`src/rtl/mode_display_hub.sv`:
```
// Board mode hub: GPIO sync/debounce/press-detect, N-mode cycling, HEX mux and latched alarm.
// Optional alarm blink on oHEX is enabled by defining MODE_DISP_BLINK_EN.
module mode_display_hub #(
  parameter int unsigned NUM_MODES  = 3,
  parameter int unsigned GPIO_W     = 4,
  parameter int unsigned DEB_CYCLES = 500000,
  parameter int unsigned ALARM_W    = 2,
  parameter int unsigned BLINK_DIV  = 25000000
) (
  input  logic                    iCLK,
  input  logic                    iRSTn,
  input  logic [GPIO_W-1:0]       iGPIO,
  input  logic [NUM_MODES*42-1:0] iHEX_BUS,
  input  logic [ALARM_W-1:0]      iALARM,
  output logic [GPIO_W-2:0]       oKEY,
  output logic [GPIO_W-2:0]       oKEY_PULSE,
  output logic [2:0]              oMODE,
  output logic [NUM_MODES-1:0]    oEN,
  output logic [41:0]             oHEX,
  output logic                    oALARM,
  output logic [ALARM_W-1:0]      oALARM_SRC
);

  localparam int unsigned CntW = $clog2(DEB_CYCLES) + 1;
  localparam logic [CntW-1:0] CntMax = CntW'(DEB_CYCLES - 1);

  if (NUM_MODES < 2 || NUM_MODES > 8 || GPIO_W < 2 || DEB_CYCLES < 1 || BLINK_DIV < 1)
  begin : g_param_check
    $error("mode_display_hub: illegal parameter value");
  end

  logic [GPIO_W-1:0]           r_sync1, r_sync2, r_stable, r_stable_prev;
  logic [GPIO_W-1:0][CntW-1:0] r_cnt;
  logic [GPIO_W-2:0]           r_key_pulse;
  logic [2:0]                  r_mode;
  logic [41:0]                 r_hex;
  logic                        r_alarm;
  logic [ALARM_W-1:0]          r_alarm_src;

  logic [GPIO_W-1:0] w_fall;
  logic              w_mode_press;
  logic              w_clr;
  logic [2:0]        w_mode_next;
  logic [41:0]       w_hex;

  // Stable levels idle high, so reset release can never look like a press.
  always_ff @(posedge iCLK or negedge iRSTn) begin
    if (!iRSTn) begin
      r_sync1       <= '1;
      r_sync2       <= '1;
      r_stable      <= '1;
      r_stable_prev <= '1;
      r_cnt         <= '0;
    end else begin
      r_sync1       <= iGPIO;
      r_sync2       <= r_sync1;
      r_stable_prev <= r_stable;
      for (int b = 0; b < GPIO_W; b++) begin
        if (r_sync2[b] == r_stable[b]) begin
          r_cnt[b] <= '0;
        end else if (r_cnt[b] == CntMax) begin
          r_stable[b] <= ~r_stable[b];
          r_cnt[b]    <= '0;
        end else begin
          r_cnt[b] <= r_cnt[b] + 1'b1;
        end
      end
    end
  end

  always_comb begin
    w_fall       = r_stable_prev & ~r_stable;
    w_mode_press = w_fall[GPIO_W-1];
    w_clr        = |r_key_pulse;
    w_mode_next  = r_mode;
    if (w_mode_press) begin
      w_mode_next = (r_mode == 3'(NUM_MODES - 1)) ? 3'd0 : r_mode + 3'd1;
    end
  end

  always_comb begin
    w_hex = {6{7'b1000111}};
    for (int m = 0; m < NUM_MODES; m++) begin
      if (r_mode == 3'(m)) w_hex = iHEX_BUS[m*42 +: 42];
    end
  end

  // Key pulses are suppressed whenever the mode changes so they never reach the wrong module.
  always_ff @(posedge iCLK or negedge iRSTn) begin
    if (!iRSTn) begin
      r_key_pulse <= '0;
      r_mode      <= 3'd0;
      r_hex       <= '1;
      r_alarm     <= 1'b0;
      r_alarm_src <= '0;
    end else begin
      r_key_pulse <= w_mode_press ? '0 : w_fall[GPIO_W-2:0];
      r_mode      <= w_mode_next;
      r_hex       <= w_hex;
      if (|iALARM) begin
        r_alarm     <= 1'b1;
        r_alarm_src <= (w_clr ? '0 : r_alarm_src) | iALARM;
      end else if (w_clr) begin
        r_alarm     <= 1'b0;
        r_alarm_src <= '0;
      end
    end
  end

  always_comb begin
    oEN = '0;
    for (int m = 0; m < NUM_MODES; m++) begin
      oEN[m] = (r_mode == 3'(m));
    end
  end

  assign oKEY       = ~r_stable[GPIO_W-2:0];
  assign oKEY_PULSE = r_key_pulse;
  assign oMODE      = r_mode;
  assign oALARM     = r_alarm;
  assign oALARM_SRC = r_alarm_src;

`ifdef MODE_DISP_BLINK_EN
  localparam int unsigned BlinkW = $clog2(BLINK_DIV) + 1;
  localparam logic [BlinkW-1:0] BlinkMax = BlinkW'(BLINK_DIV - 1);

  logic [BlinkW-1:0] r_blink_cnt;
  logic              r_blink_on;

  always_ff @(posedge iCLK or negedge iRSTn) begin
    if (!iRSTn) begin
      r_blink_cnt <= '0;
      r_blink_on  <= 1'b1;
    end else if (!r_alarm) begin
      r_blink_cnt <= '0;
      r_blink_on  <= 1'b1;
    end else if (r_blink_cnt == BlinkMax) begin
      r_blink_cnt <= '0;
      r_blink_on  <= ~r_blink_on;
    end else begin
      r_blink_cnt <= r_blink_cnt + 1'b1;
    end
  end

  assign oHEX = (r_alarm && !r_blink_on) ? '1 : r_hex;
`else
  assign oHEX = r_hex;
`endif

endmodule
```
`config.mk`:
```
export PLATFORM = ihp-sg13g2
export DESIGN_NAME = mode_display_hub
export DESIGN_NICKNAME = d
export VERILOG_FILES = /design/src/rtl/mode_display_hub.sv
export SDC_FILE = /design/constraint.sdc
export NUM_CORES = 1
export LEC_CHECK = 0
export BUFFER_PORTS_ARGS = -buffer_cell sg13g2_buf_2
export CORE_UTILIZATION = 50
export DETAILED_ROUTE_END_ITERATION = 16
export GPL_ROUTABILITY_DRIVEN = 0
export GPL_TIMING_DRIVEN = 0
export PLACE_DENSITY_LB_ADDON = 0.05
export SYNTH_ARGS = -nofsm -noshare
export SYNTH_HDL_FRONTEND = slang
export SYNTH_SLANG_ARGS = --single-unit
```
`constraint.sdc`:
```
create_clock -name iCLK -period 3.3 [get_ports iCLK]
set_clock_uncertainty 0.2 [all_clocks]
set_input_delay 0.33 -clock iCLK [delete_from_list [all_inputs] [get_ports iCLK]]
set_output_delay 0.33 -clock iCLK [all_outputs]
set_load 0.02 [all_outputs]
```
== Word level (Yosys, flattened, before mapping) ==
Index checks and enable logic that the tools add are counted.

* Register bits: 147
* Output and inout bits: 57
* Word-level logic and storage cells: 68
* Input port bits: 134

* Add/subtract/negate cells: 5
* Equal/unequal tests: 10
* Bitwise logic cells: 12
* Reductions and logical operators: 8
* Mux-type cells: 17

{| class="wikitable"
|+ Operator list
! cell !! count
|-
| 20-bit 2-to-1 mux || 8
|-
| 42-bit 2-to-1 mux || 3
|-
| 20-bit by 1-bit adder with 20-bit output (second input constant) || 4
|-
| 20-bit by 19-bit equality test with 1-bit output (second input constant) || 4
|-
| 1-bit NOT || 8
|-
| 2-bit AND reduction || 4
|-
| 3-bit 2-to-1 mux || 2
|-
| 4-bit bitwise AND || 1
|-
| 1-bit equality test || 4
|-
| 2-bit 2-to-1 mux || 2
|-
| 4-bit NOT || 1
|-
| 3-bit by 1-bit adder with 3-bit output (second input constant) || 1
|-
| 3-bit by 1-bit equality test with 1-bit output (second input constant) || 1
|-
| 3-bit by 2-bit equality test with 1-bit output (second input constant) || 1
|-
| 3-bit logical NOT || 1
|-
| 3-bit NOT || 1
|-
| 3-bit OR reduction || 1
|-
| 1-bit 2-to-1 mux || 2
|-
| 2-bit OR || 1
|-
| 2-bit nonzero test || 1
|-
| 2-bit OR reduction || 1
|}

== Logic depth before layout (Yosys ltp) ==
Gate-level depths: netlist of run 1.

* Depth in word-level cells: 4
* Depth in mapped cells: 7
* Gate-level depth less buffers: 4

== Least setup slack after synthesis of run 1 ==
OpenSTA, ideal clock, no wires.

* Path type: flip-flop to flip-flop
* Start: reg r_cnt[20] (netlist name)
* End: reg r_stable[1]
* Setup slack: 1.886 ns
* Required time: 2.977 ns
* Stages on the path, launching flop included: 7
* Arrival: 1.091 ns
* Setup time: 0.123 ns
* Cells stage by stage: dfrbpq_1 > buf_8 > and4_1 > buf_8 > nand4_1 > nor4_2 > mux2_1

* Word-level cells in the longest chain between the ends: 2

{| class="wikitable"
|+ Ends and longest elaborated chain
! element !! line !! text
|-
| start, declared || 33 || <nowiki>logic [GPIO_W-1:0][CntW-1:0] r_cnt;</nowiki>
|-
| start signal, assigned by index || 65 || <nowiki>r_cnt[b] <= r_cnt[b] + 1'b1;</nowiki>
|-
| 20-bit by 19-bit equality test with 1-bit output || 61 || <nowiki>end else if (r_cnt[b] == CntMax) begin</nowiki>
|-
| 2-bit AND reduction (no line) || n/a ||
|-
| end signal, assigned by index || 62 || <nowiki>r_stable[b] <= ~r_stable[b];</nowiki>
|-
| end, declared || 32 || <nowiki>logic [GPIO_W-1:0] r_sync1, r_sync2, r_stable, r_stable_prev;</nowiki>
|}

No other way between the ends.
A chain may end at the register's enable or synchronous reset.

== Final worst setup path of run 1 ==
* Start: reg r_mode[0] (netlist: oMODE[0])
* End: out oEN[0]

* Word-level cells in the longest chain between the ends: 1

{| class="wikitable"
|+ Ends and longest elaborated chain
! element !! line !! text
|-
| start, declared || 35 || <nowiki>logic [2:0] r_mode;</nowiki>
|-
| start signal, assigned || 98 || <nowiki>r_mode <= w_mode_next;</nowiki>
|-
| 3-bit logical NOT || 113 || <nowiki>oEN[m] = (r_mode == 3'(m));</nowiki>
|-
| end, declared || 18 || <nowiki>output logic [NUM_MODES-1:0] oEN,</nowiki>
|}

No other way between the ends.

==> metrics, run 1 <==
number of sinks handled by clock tree synthesis=147; worst hold path depth=0; number of design-rule violations left by the first detailed-router iteration=434; PnR worst setup slack=1310 ps; area of placed instances=15500 um2; Port Buffer Count=190; number of cells upsized or downsized after cts=0; horizontal die dimension=198 um; clock latency on the worst-skew pair=370 ps; effective utilization at floorplan=51.5%; reg-to-reg slack, setup=1320 ps; worst hold path class=reg2reg; post-synthesis to final-layout area growth=34.1%; Std-Cell Core Area=25800 um2; Worst Path Required=2770 ps; CTS clk-pin slew, worst paths=30 ps; Detail Placement HPWL=23.0 mm; worst relative slew slack=82.9%; largest driver fanout on the critical path=8; Critical R2R Launch=oMODE[0]; wire length of the first global-routing pass=47.8 mm; worst voltage drop across the vdd grid=5010 uV; total CTS buffers=49; minimum clock period after layout=1990 ps; number of remaining DRC errors=0; DR WL Metal4=746 um; commonest cells after routing, fill and taps aside=buf_2, dfrbpq_1, inv_1; ratio of cells with drive above 1 in the final layout=22.3%; Die Height=198 um; destination of the worst register-to-register timing path=oHEX[34]; Finished Cell Area=17800 um2; crit path kind=reg2out; type of destination of the critical path=output pin; number of max-cap violations=0; count of fill cells added during filler insertion=1216; status=complete, but fails checks; flip-flop and latch count after synthesis=147; launch point of the worst hold path=r_sync1[2]; slew of the pin with the lowest slew margin=430 ps; number of endpoints failing setup at the final stage=0; Fin. Hold Viols=1; average vias per placed instance=5.91; portion of the post-synthesis area used by sequential elements=54.1%; pin count of the biggest net entering global routing=17; final worst path period share=60.3%; synthesized area per cell=17.1 um2; ANT cells=0; Tot GR Track Use=10.4%; number of rows in the core area=42; TritonCTS clock tree=built; number of global-route vias before repair=7141; total vias in the final route=6733; post-DR wirelength/cell=26.8 um; Final Slew Violations=0; max-fanout violation count=1; dominant cell type by area after synthesis=dfrbpq_1; cell at the root of the clock tree=buf_8; number of search-and-repair iterations in the first detailed-routing pass=4; Tapcells=0; Synth Cell Area=13300 um2; routed wire length=30.5 mm; worst-case clock buffer depth=3; Worst Path Arrival=1460 ps; top cells by area, synth=dfrbpq_1, xnor2_1, nor2_1; residual overflow from global routing=0; highest achievable clock rate=0.502 GHz; fraction of synthesized cell area taken by the top area cell type=54.1%; category of the worst setup path launch point=register; leakage power of the design=630 nW; Min-Delay Endpoint=r_sync2[2]; worst reg2reg path depth=9; total routed wire length on the Metal2 layer=15.8 mm; power density of the placed cells=266 nW/um2; final core occ=69.1%; Unique masters post-synth=28; final net count=1262; violations in the final reports=hold timing, fanout limit; sum of Metal3 wire segment lengths after detailed routing=14.0 mm; Detail Route Antenna Nets=0; Final Hold Slack=-5.97 ps; Synthesized Nets=911; leading cell type in the layout, fill and taps excluded=buf_2; total of warnings raised by yosys=1; RSZ-0062 raised after global routing=no; number of ports placed on the die boundary=191; number of instances in the synthesized netlist=777; dpl ws=1620 ps; post-route setup TNS=0 ps; initial antenna violation count=0; die outline area=39300 um2; CTS H-Tree Depth=5
[repair_timing]
| action | in CTS | in global routing |
|---|---|---|
| setup buffers | 0 | 0 |
| hold endpoints to repair | 42 | 0 |
| hold buffers | 49 | 0 |
[layer usage]
| layer | share of wire (%) | GRT usage, % | vias to the layer above |
|---|---|---|---|
| Metal1 | - | - | 3431 |
| Metal2 | 52 | 26.0 | 3172 |
| Metal3 | 46 | 16.4 | 128 |
| Metal4 | 2.4 | 0.293 | 2 |
| Metal5 | 0.016 | 0 | - |
[synth_stat cells]
library cell and n:
buf_8 3, nand3_1 20, and2_1 27, buf_4 3, and4_1 7, a22oi_1 42, a21o_1 4, nand3b_1 1
buf_1 40, nand2_1 19, inv_1 98, mux2_1 31, or2_1 19, and3_1 4, nor2b_1 7, buf_2 5
nor4_2 4, nor2_1 88, nor3_1 42, xor2_1 16, nand2b_1 5, a21oi_1 33, or3_1 2, dfrbpq_1 147
nor4_1 31, o21ai_1 5, nand4_1 22, xnor2_1 52
[state kept, by name, summed over array words and instances (netlist names)]
signal / cells
oALARM: 1
oALARM_SRC: 2
oHEX: 42
oKEY_PULSE: 3
oMODE: 3
r_cnt: 80
r_stable: 4
r_stable_prev: 4
r_sync1: 4
r_sync2: 4
[metrics by stage]
stage,power [W],std cells
after detailed placement,0.00265,1028
after CTS,0.00477,1139
after global routing,0.00488,1139
after global placement,0.00265,967
final,0.00475,1139
after floorplan,0.00253,777
[final cells by class]
type	count	area (um2)	area share (%)
sequential	147	7200	40.3
multi-input combinational	481	5120	28.7
timing repair buffer	300	2970	16.6
clock buffer	49	1500	8.43
inverter	98	533	2.99
buffer	51	450	2.52
clock inverter	13	70.8	0.396
[critical path: stages (launching register included)]
cell	delay (ps)
dfrbpq_1	200
buf_1	130
buf_1	220
buf_1	170
buf_1	180
nor3_1	80
buf_2	120
[where the power goes]
part	switching (W)	total, W	internal [W]
Combinational	0.000110	0.000233	0.000123
Sequential	0.0000123	0.00244	0.00243
Clock	0.000627	0.00207	0.00145
Total	0.000749	0.00475	0.00400
[logic make-up (layout without fill, tap and decap cells)]
group	after synthesis	in the layout	share of synthesized area [%]
compound gates	84	84	6.40
xor+xnor	68	68	7.42
simple gates	298	298	20.4
flops	147	147	54.1
mux	31	31	4.23
buf+inv	149	511	7.39
[worst max-delay path by stage]
stage	startpoint	slack, ps	to	depth (start not counted)
6_report	oMODE[0]	1310	oEN[0]	6
2_1_floorplan	r_cnt[20]	1890	r_stable[1]	6
4_1_cts	oMODE[0]	1290	oEN[0]	6
5_1_grt	oMODE[0]	1210	oEN[0]	6
3_3_place_gp	iRSTn	760	oHEX[25]	1
3_5_place_dp	iRSTn	1620	r_cnt[5]	5
Power figures use the tool's default switching activity.
==> run 2: changes to the inputs <==
==> constraint.sdc (replaced) <==
create_clock -name iCLK -period 2.05 [get_ports iCLK]
set_clock_uncertainty 0.2 [all_clocks]
set_input_delay 0.205 -clock iCLK [delete_from_list [all_inputs] [get_ports iCLK]]
set_output_delay 0.205 -clock iCLK [all_outputs]
set_load 0.02 [all_outputs]
==> run 2 against run 1 <==
The flow still finishes with violations (hold timing, fanout limit). Worst setup slack worse by 1200 ps. Critical path depth grew 2. First-iteration DRC count up 12%. Worst hold slack about the same. Critical endpoint is now oHEX[12]. Utilization increased by 2.7 points.
==> metrics, run 2 (synthesis results as in run 1) <==
total CTS buffers=49 (unchanged); CTS clk-pin slew, worst paths=30 ps (about the same); minimum clock period after layout=1970 ps; total vias in the final route=7088 (+5.3%); Int Pwr=0.00648 W (+62%); post-route setup TNS=0 ps (unchanged); die outline area=39300 um2 (unchanged); Worst Path Arrival=2020 ps (+560 ps); Finished Cell Area=18600 um2 (+4.0%); Tot GR Track Use=11.0% (+0.53 points); total net switching power=0.00122 W (+63%); CTS H-Tree Depth=5 (unchanged); Final Hold Slack=-5.96 ps (+0.00616 ps); Final Slew Violations=0 (unchanged); dpl ws=403 ps (-1220 ps); effective utilization at floorplan=51.5% (unchanged); number of remaining DRC errors=0 (unchanged); Port Buffer Count=190 (unchanged); average vias per placed instance=6.00 (+1.4%); sum of Metal3 wire segment lengths after detailed routing=14.3 mm (+2.4%); highest achievable clock rate=0.508 GHz; number of global-route vias before repair=7352 (+3.0%); pin count of the biggest net entering global routing=17 (unchanged); number of sinks handled by clock tree synthesis=147 (unchanged); number of endpoints failing setup at the final stage=0 (unchanged); final net count=1305 (+3.4%); leakage power of the design=609 nW (-3.3%); post-synthesis to final-layout area growth=39.5%; ANT cells=0 (unchanged); wire length of the first global-routing pass=50.3 mm (+5.2%); ratio of cells with drive above 1 in the final layout=21.8% (-0.47 points); max-fanout violation count=1 (unchanged); Sw Ratio=15.9% (+0.12 points); Combinational Power Share=5.6% (+0.7 points); DR WL Metal4=1.03 mm (+38%); total routed wire length on the Metal2 layer=16.8 mm (+6.5%); commonest cells after routing, fill and taps aside=buf_2, dfrbpq_1, inv_1; horizontal die dimension=198 um (unchanged); cell at the root of the clock tree=buf_8; number of max-cap violations=0 (unchanged); setup fix buffers added after clock tree synthesis=0 (unchanged); power density of the placed cells=415 nW/um2 (+56%); clock latency on the worst-skew pair=370 ps (about the same); crit path kind=reg2reg; number of rows in the core area=42 (unchanged); register ranked first by flip-flop count=r_cnt; initial antenna violation count=0 (unchanged); type of destination of the critical path=register; RSZ-0062 raised after global routing=no; Std-Cell Core Area=25800 um2 (unchanged); number of search-and-repair iterations in the first detailed-routing pass=4 (unchanged); Clk network pwr share=43.4% (-0.3 points); final core occ=71.8% (+2.7 points); category of the worst setup path launch point=register; number of flip-flops under the largest register name=80 (unchanged); post-DR wirelength/cell=27.2 um (+1.5%); Detail Placement HPWL=23.0 mm (unchanged); Tapcells=0 (unchanged); worst-case clock buffer depth=3 (unchanged); worst voltage drop across the vdd grid=8030 uV (+60%); count of fill cells added during filler insertion=1138 (-6.4%); slew of the pin with the lowest slew margin=422 ps (-7.32 ps); routed wire length=32.2 mm (+5.4%); area of placed instances=15500 um2 (unchanged); Fin. Hold Viols=1 (unchanged); residual overflow from global routing=0 (unchanged); Worst Path Required=2100 ps (-670 ps); worst relative slew slack=83.2% (+0.29 points); number of design-rule violations left by the first detailed-router iteration=484 (+12%); final worst path period share=96.0%; PnR worst setup slack=82.8 ps (-1230 ps); Detail Route Antenna Nets=0 (unchanged); Flop pwr share=51.0% (-0.4 points); number of ports placed on the die boundary=191 (unchanged); violations in the final reports=hold timing, fanout limit; worst hold path class=reg2reg; Die Height=198 um (unchanged); leading cell type in the layout, fill and taps excluded=buf_2; status=complete, but fails checks; largest driver fanout on the critical path=8 (unchanged); TritonCTS clock tree=built
-- run 2: cell count changes in the layout (fill, tap and decap cells not counted) --
| cell | previous run | this run |
|---|---|---|
| buf_2 | 195 | 199 |
| dlygate4sd3_1 | 49 | 92 |
| buf_1 | 101 | 97 |
-- run 2: final timing paths --
path	from	to	slack, ps	cells past startpoint
max	oMODE[0]	oHEX[12]	80	8
min	r_sync1[2]	r_sync2[2]	-6	0
max reg2reg	oMODE[0]	oHEX[12]	80	8
min reg2reg	r_sync1[2]	r_sync2[2]	-6	0
max in group asynchronous	iRSTn	r_cnt[12]	890	5
min in group asynchronous	iRSTn	oHEX[8]	10	2
-- run 2: worst max-delay path, cell delays in order, from the launching register on --
cell and delay [ps]:
dfrbpq_1 200, buf_1 130, buf_2 190, buf_1 160
buf_1 200, mux2_1 210, a22oi_1 100, dlygate4sd3_1 410
or2_1 70
-- run 2: power groups by stage --
stage | sequential, W | combinational, W | clock [W]
2_1_floorplan | 0.00396 | 0.000117 | 0
3_3_place_gp | 0.00397 | 0.000290 | 0
3_5_place_dp | 0.00396 | 0.000313 | 0
4_1_cts | 0.00393 | 0.000422 | 0.00337
5_1_grt | 0.00393 | 0.000463 | 0.00351
6_report | 0.00393 | 0.000430 | 0.00335
-- run 2: layer usage --
layer   GRT usage, %  vias to the layer above  part of all wire, %
Metal5             0                        -                0.019
Metal4         0.384                        2                  3.2
Metal3          16.7                      158                   44
Metal2          27.9                     3415                   52
Metal1             -                     3513                    -
-- run 2: layout make-up --
type	count	area [um2]	area share, %
plain buffers	51	450	2.42
clock buffers	49	1500	8.11
clock inverters	13	70.8	0.381
inverters	98	533	2.87
multi-input cells	481	5120	27.6
flip-flops and latches	147	7200	38.8
repair buffers	343	3680	19.8
-- run 2: metrics by stage --
| stage | cells | power, W |
|---|---|---|
| floorplan | 777 | 0.00408 |
| global placement | 967 | 0.00426 |
| detailed placement | 1028 | 0.00427 |
| CTS | 1182 | 0.00772 |
| global route | 1182 | 0.00791 |
| finish | 1182 | 0.00771 |
-- run 2: repair_timing --
item | CTS | global route
resized for setup | 0 | 4
endpoints found under the setup margin | 0 | 32
hold endpoints to repair | 52 | 0
hold buffers | 92 | 0
==> run 3: changes to the inputs <==
--- a/config.mk
+++ b/config.mk
@@ -5,9 +5,9 @@
 export SDC_FILE = /design/constraint.sdc
 export NUM_CORES = 1
 export LEC_CHECK = 0
-export BUFFER_PORTS_ARGS = -buffer_cell sg13g2_buf_2
 export CORE_UTILIZATION = 50
 export DETAILED_ROUTE_END_ITERATION = 16
+export DONT_BUFFER_PORTS = 1
 export GPL_ROUTABILITY_DRIVEN = 0
 export GPL_TIMING_DRIVEN = 0
 export PLACE_DENSITY_LB_ADDON = 0.05
==> run 3 against run 2 <==
The run ends with fanout limit unresolved. Worst setup slack worse by 13 ps. First-iteration DRC count down 1.9%. Global-route usage shrank 0.36 points. Critical endpoint is now oHEX[30]. Clock power barely moved. Worst hold slack gained 39 ps. Combinational power fell by 17%. Critical path depth is 1 higher. Maximum frequency fell by 0.64%. Sequential share of layout area is 2.9 points higher. Non-clock buffer count shrank 182. Cell area decreased by 6.9%. Wire length shrank 0.76%. Critical path type unchanged.
==> metrics, run 3 (synthesis results as in run 1) <==
die outline area=39300 um2 (unchanged); leakage power of the design=684 nW (+12%); Tot GR Track Use=10.6% (-0.36 points); combined flip-flop and latch cell area=7200 um2 (unchanged); violations in the final reports=fanout limit; count of fill cells added during filler insertion=1151 (+1.1%); average vias per placed instance=6.54 (+9.0%); Detail Route Antenna Nets=0 (unchanged); cell at the root of the clock tree=buf_8; crit path kind=reg2reg; ANT cells=0 (unchanged); Worst Path Required=2090 ps (about the same); Fin. Hold Viols=0 (-1); slew of the pin with the lowest slew margin=414 ps (-8.50 ps); power density of the placed cells=442 nW/um2 (+6.4%); reg-to-reg slack, setup=70 ps (about the same); Port Buffer Count=0 (-100%); leading cell type in the layout, fill and taps excluded=dfrbpq_1; Worst Path Arrival=2020 ps (about the same); number of rows in the core area=42 (unchanged); commonest cells after routing, fill and taps aside=dfrbpq_1, dlygate4sd3_1, inv_1; CTS clk-pin slew, worst paths=30 ps (about the same); type of destination of the critical path=register; PnR worst setup slack=70.2 ps (-12.6 ps); max-fanout violation count=4 (+3); multi-input logic area=5140 um2 (+0.28%); ratio of cells with drive above 1 in the final layout=7.80% (-14 points); final net count=1123 (-14%); final worst path period share=96.6% (+0.61 points); number of endpoints failing setup at the final stage=0 (unchanged); number of sinks handled by clock tree synthesis=147 (unchanged); number of global-route vias before repair=6525 (-11%); Die Height=198 um (unchanged); CTS H-Tree Depth=5 (unchanged); worst voltage drop across the vdd grid=13100 uV (+64%); clock latency on the worst-skew pair=370 ps (about the same); largest driver fanout on the critical path=8 (unchanged); total vias in the final route=6535 (-7.8%); worst-case clock buffer depth=3 (unchanged); routed wire length=31.9 mm (-0.76%); area of placed instances=13600 um2 (-12%); number of flip-flops under the largest register name=80 (unchanged); total CTS buffers=49 (unchanged); TritonCTS clock tree=built; RSZ-0062 raised after global routing=no; wire length of the first global-routing pass=47.6 mm (-5.3%); number of ports placed on the die boundary=191 (unchanged); minimum clock period after layout=1980 ps (+12.6 ps); number of max-cap violations=0 (unchanged); pin count of the biggest net entering global routing=148 (+131); number of remaining DRC errors=0 (unchanged); post-DR wirelength/cell=31.9 um (+17%); Final Slew Violations=0 (unchanged); highest achievable clock rate=0.505 GHz (-0.64%); horizontal die dimension=198 um (unchanged); effective utilization at floorplan=51.5% (unchanged); Detail Placement HPWL=19.1 mm (-17%); number of search-and-repair iterations in the first detailed-routing pass=5 (+1); Tapcells=0 (unchanged); number of design-rule violations left by the first detailed-router iteration=475 (-1.9%); post-synthesis to final-layout area growth=29.9%; register ranked first by flip-flop count=r_cnt; residual overflow from global routing=0 (unchanged); initial antenna violation count=0 (unchanged); worst relative slew slack=83.5% (+0.34 points); dpl ws=295 ps (-108 ps); post-route setup TNS=0 ps (unchanged); category of the worst setup path launch point=register; worst hold path class=reg2reg; Finished Cell Area=17300 um2 (-6.9%); Std-Cell Core Area=25800 um2 (unchanged); status=complete, but fails checks
==> run 3: cell count changes in the layout (fill, tap and decap cells not counted), sizes merged <==
cell | previous run | this run
dlygate4sd3 | 92 | 123
buf | 351 | 138
==> run 3: final cells by class <==
cell class	count	area share (%)
clock inverter	13	0.409
inverter	98	3.10
sequential	147	41.7
multi-input combinational	481	29.7
buffer	51	2.62
clock buffer	49	8.70
timing repair buffer	161	13.8
==> run 3: report_power, final <==
group | switching (W) | internal, W
clock | 0.00101 | 0.00233
combinational | 0.000167 | 0.000191
sequential | 0.0000223 | 0.00391
total | 0.00120 | 0.00643
==> run 3: final timing paths <==
| kind | from | endpoint | cells after the start |
|---|---|---|---|
| max | oMODE[0] | oHEX[30] | 9 |
| min | r_stable_prev[1] | oKEY_PULSE[1] | 1 |
| max reg2reg | oMODE[0] | oHEX[30] | 9 |
| min reg2reg | r_stable_prev[1] | oKEY_PULSE[1] | 1 |
| max in group asynchronous | iRSTn | r_cnt[17] | 4 |
| min in group asynchronous | iRSTn | r_cnt[52] | 2 |
==> run 3: timing repair <==
item / CTS / global route
endpoints found under the hold margin: 200 / 86
setup buffers: 0 / 0
resized for setup: 1 / 12
gates cloned: 0 / 0
setup endpoints to repair: 1 / 17
hold buffers: 121 / 4
==> run 3: critical path: stages (launching register included) <==
cell,delay (ps)
dfrbpq_1,250
inv_1,70
buf_1,130
buf_2,170
buf_1,140
buf_2,150
a21oi_1,110
dlygate4sd3_1,410
a22oi_1,130
nor2_1,80
==> run 3: per-stage QoR <==
step                      hold slack (ps)  instances  util [%]  total power (W)
final                                32.9       1000      66.9          0.00763
after global routing                 22.7       1000      66.9          0.00783
after CTS                            -233        994      66.2          0.00760
after detailed placement            -15.2        811      52.5          0.00411
after global placement              -15.8        777      51.5          0.00410
after floorplan                     -16.4        777         -          0.00408
==> run 3: layer usage <==
metal	global-route usage (%)	wire, um	up-vias
Metal1	-	-	3152
Metal3	16.0	13900	278
Metal2	26.3	15900	3101
Metal4	1.30	2130	4
Metal5	0.0269	41	-
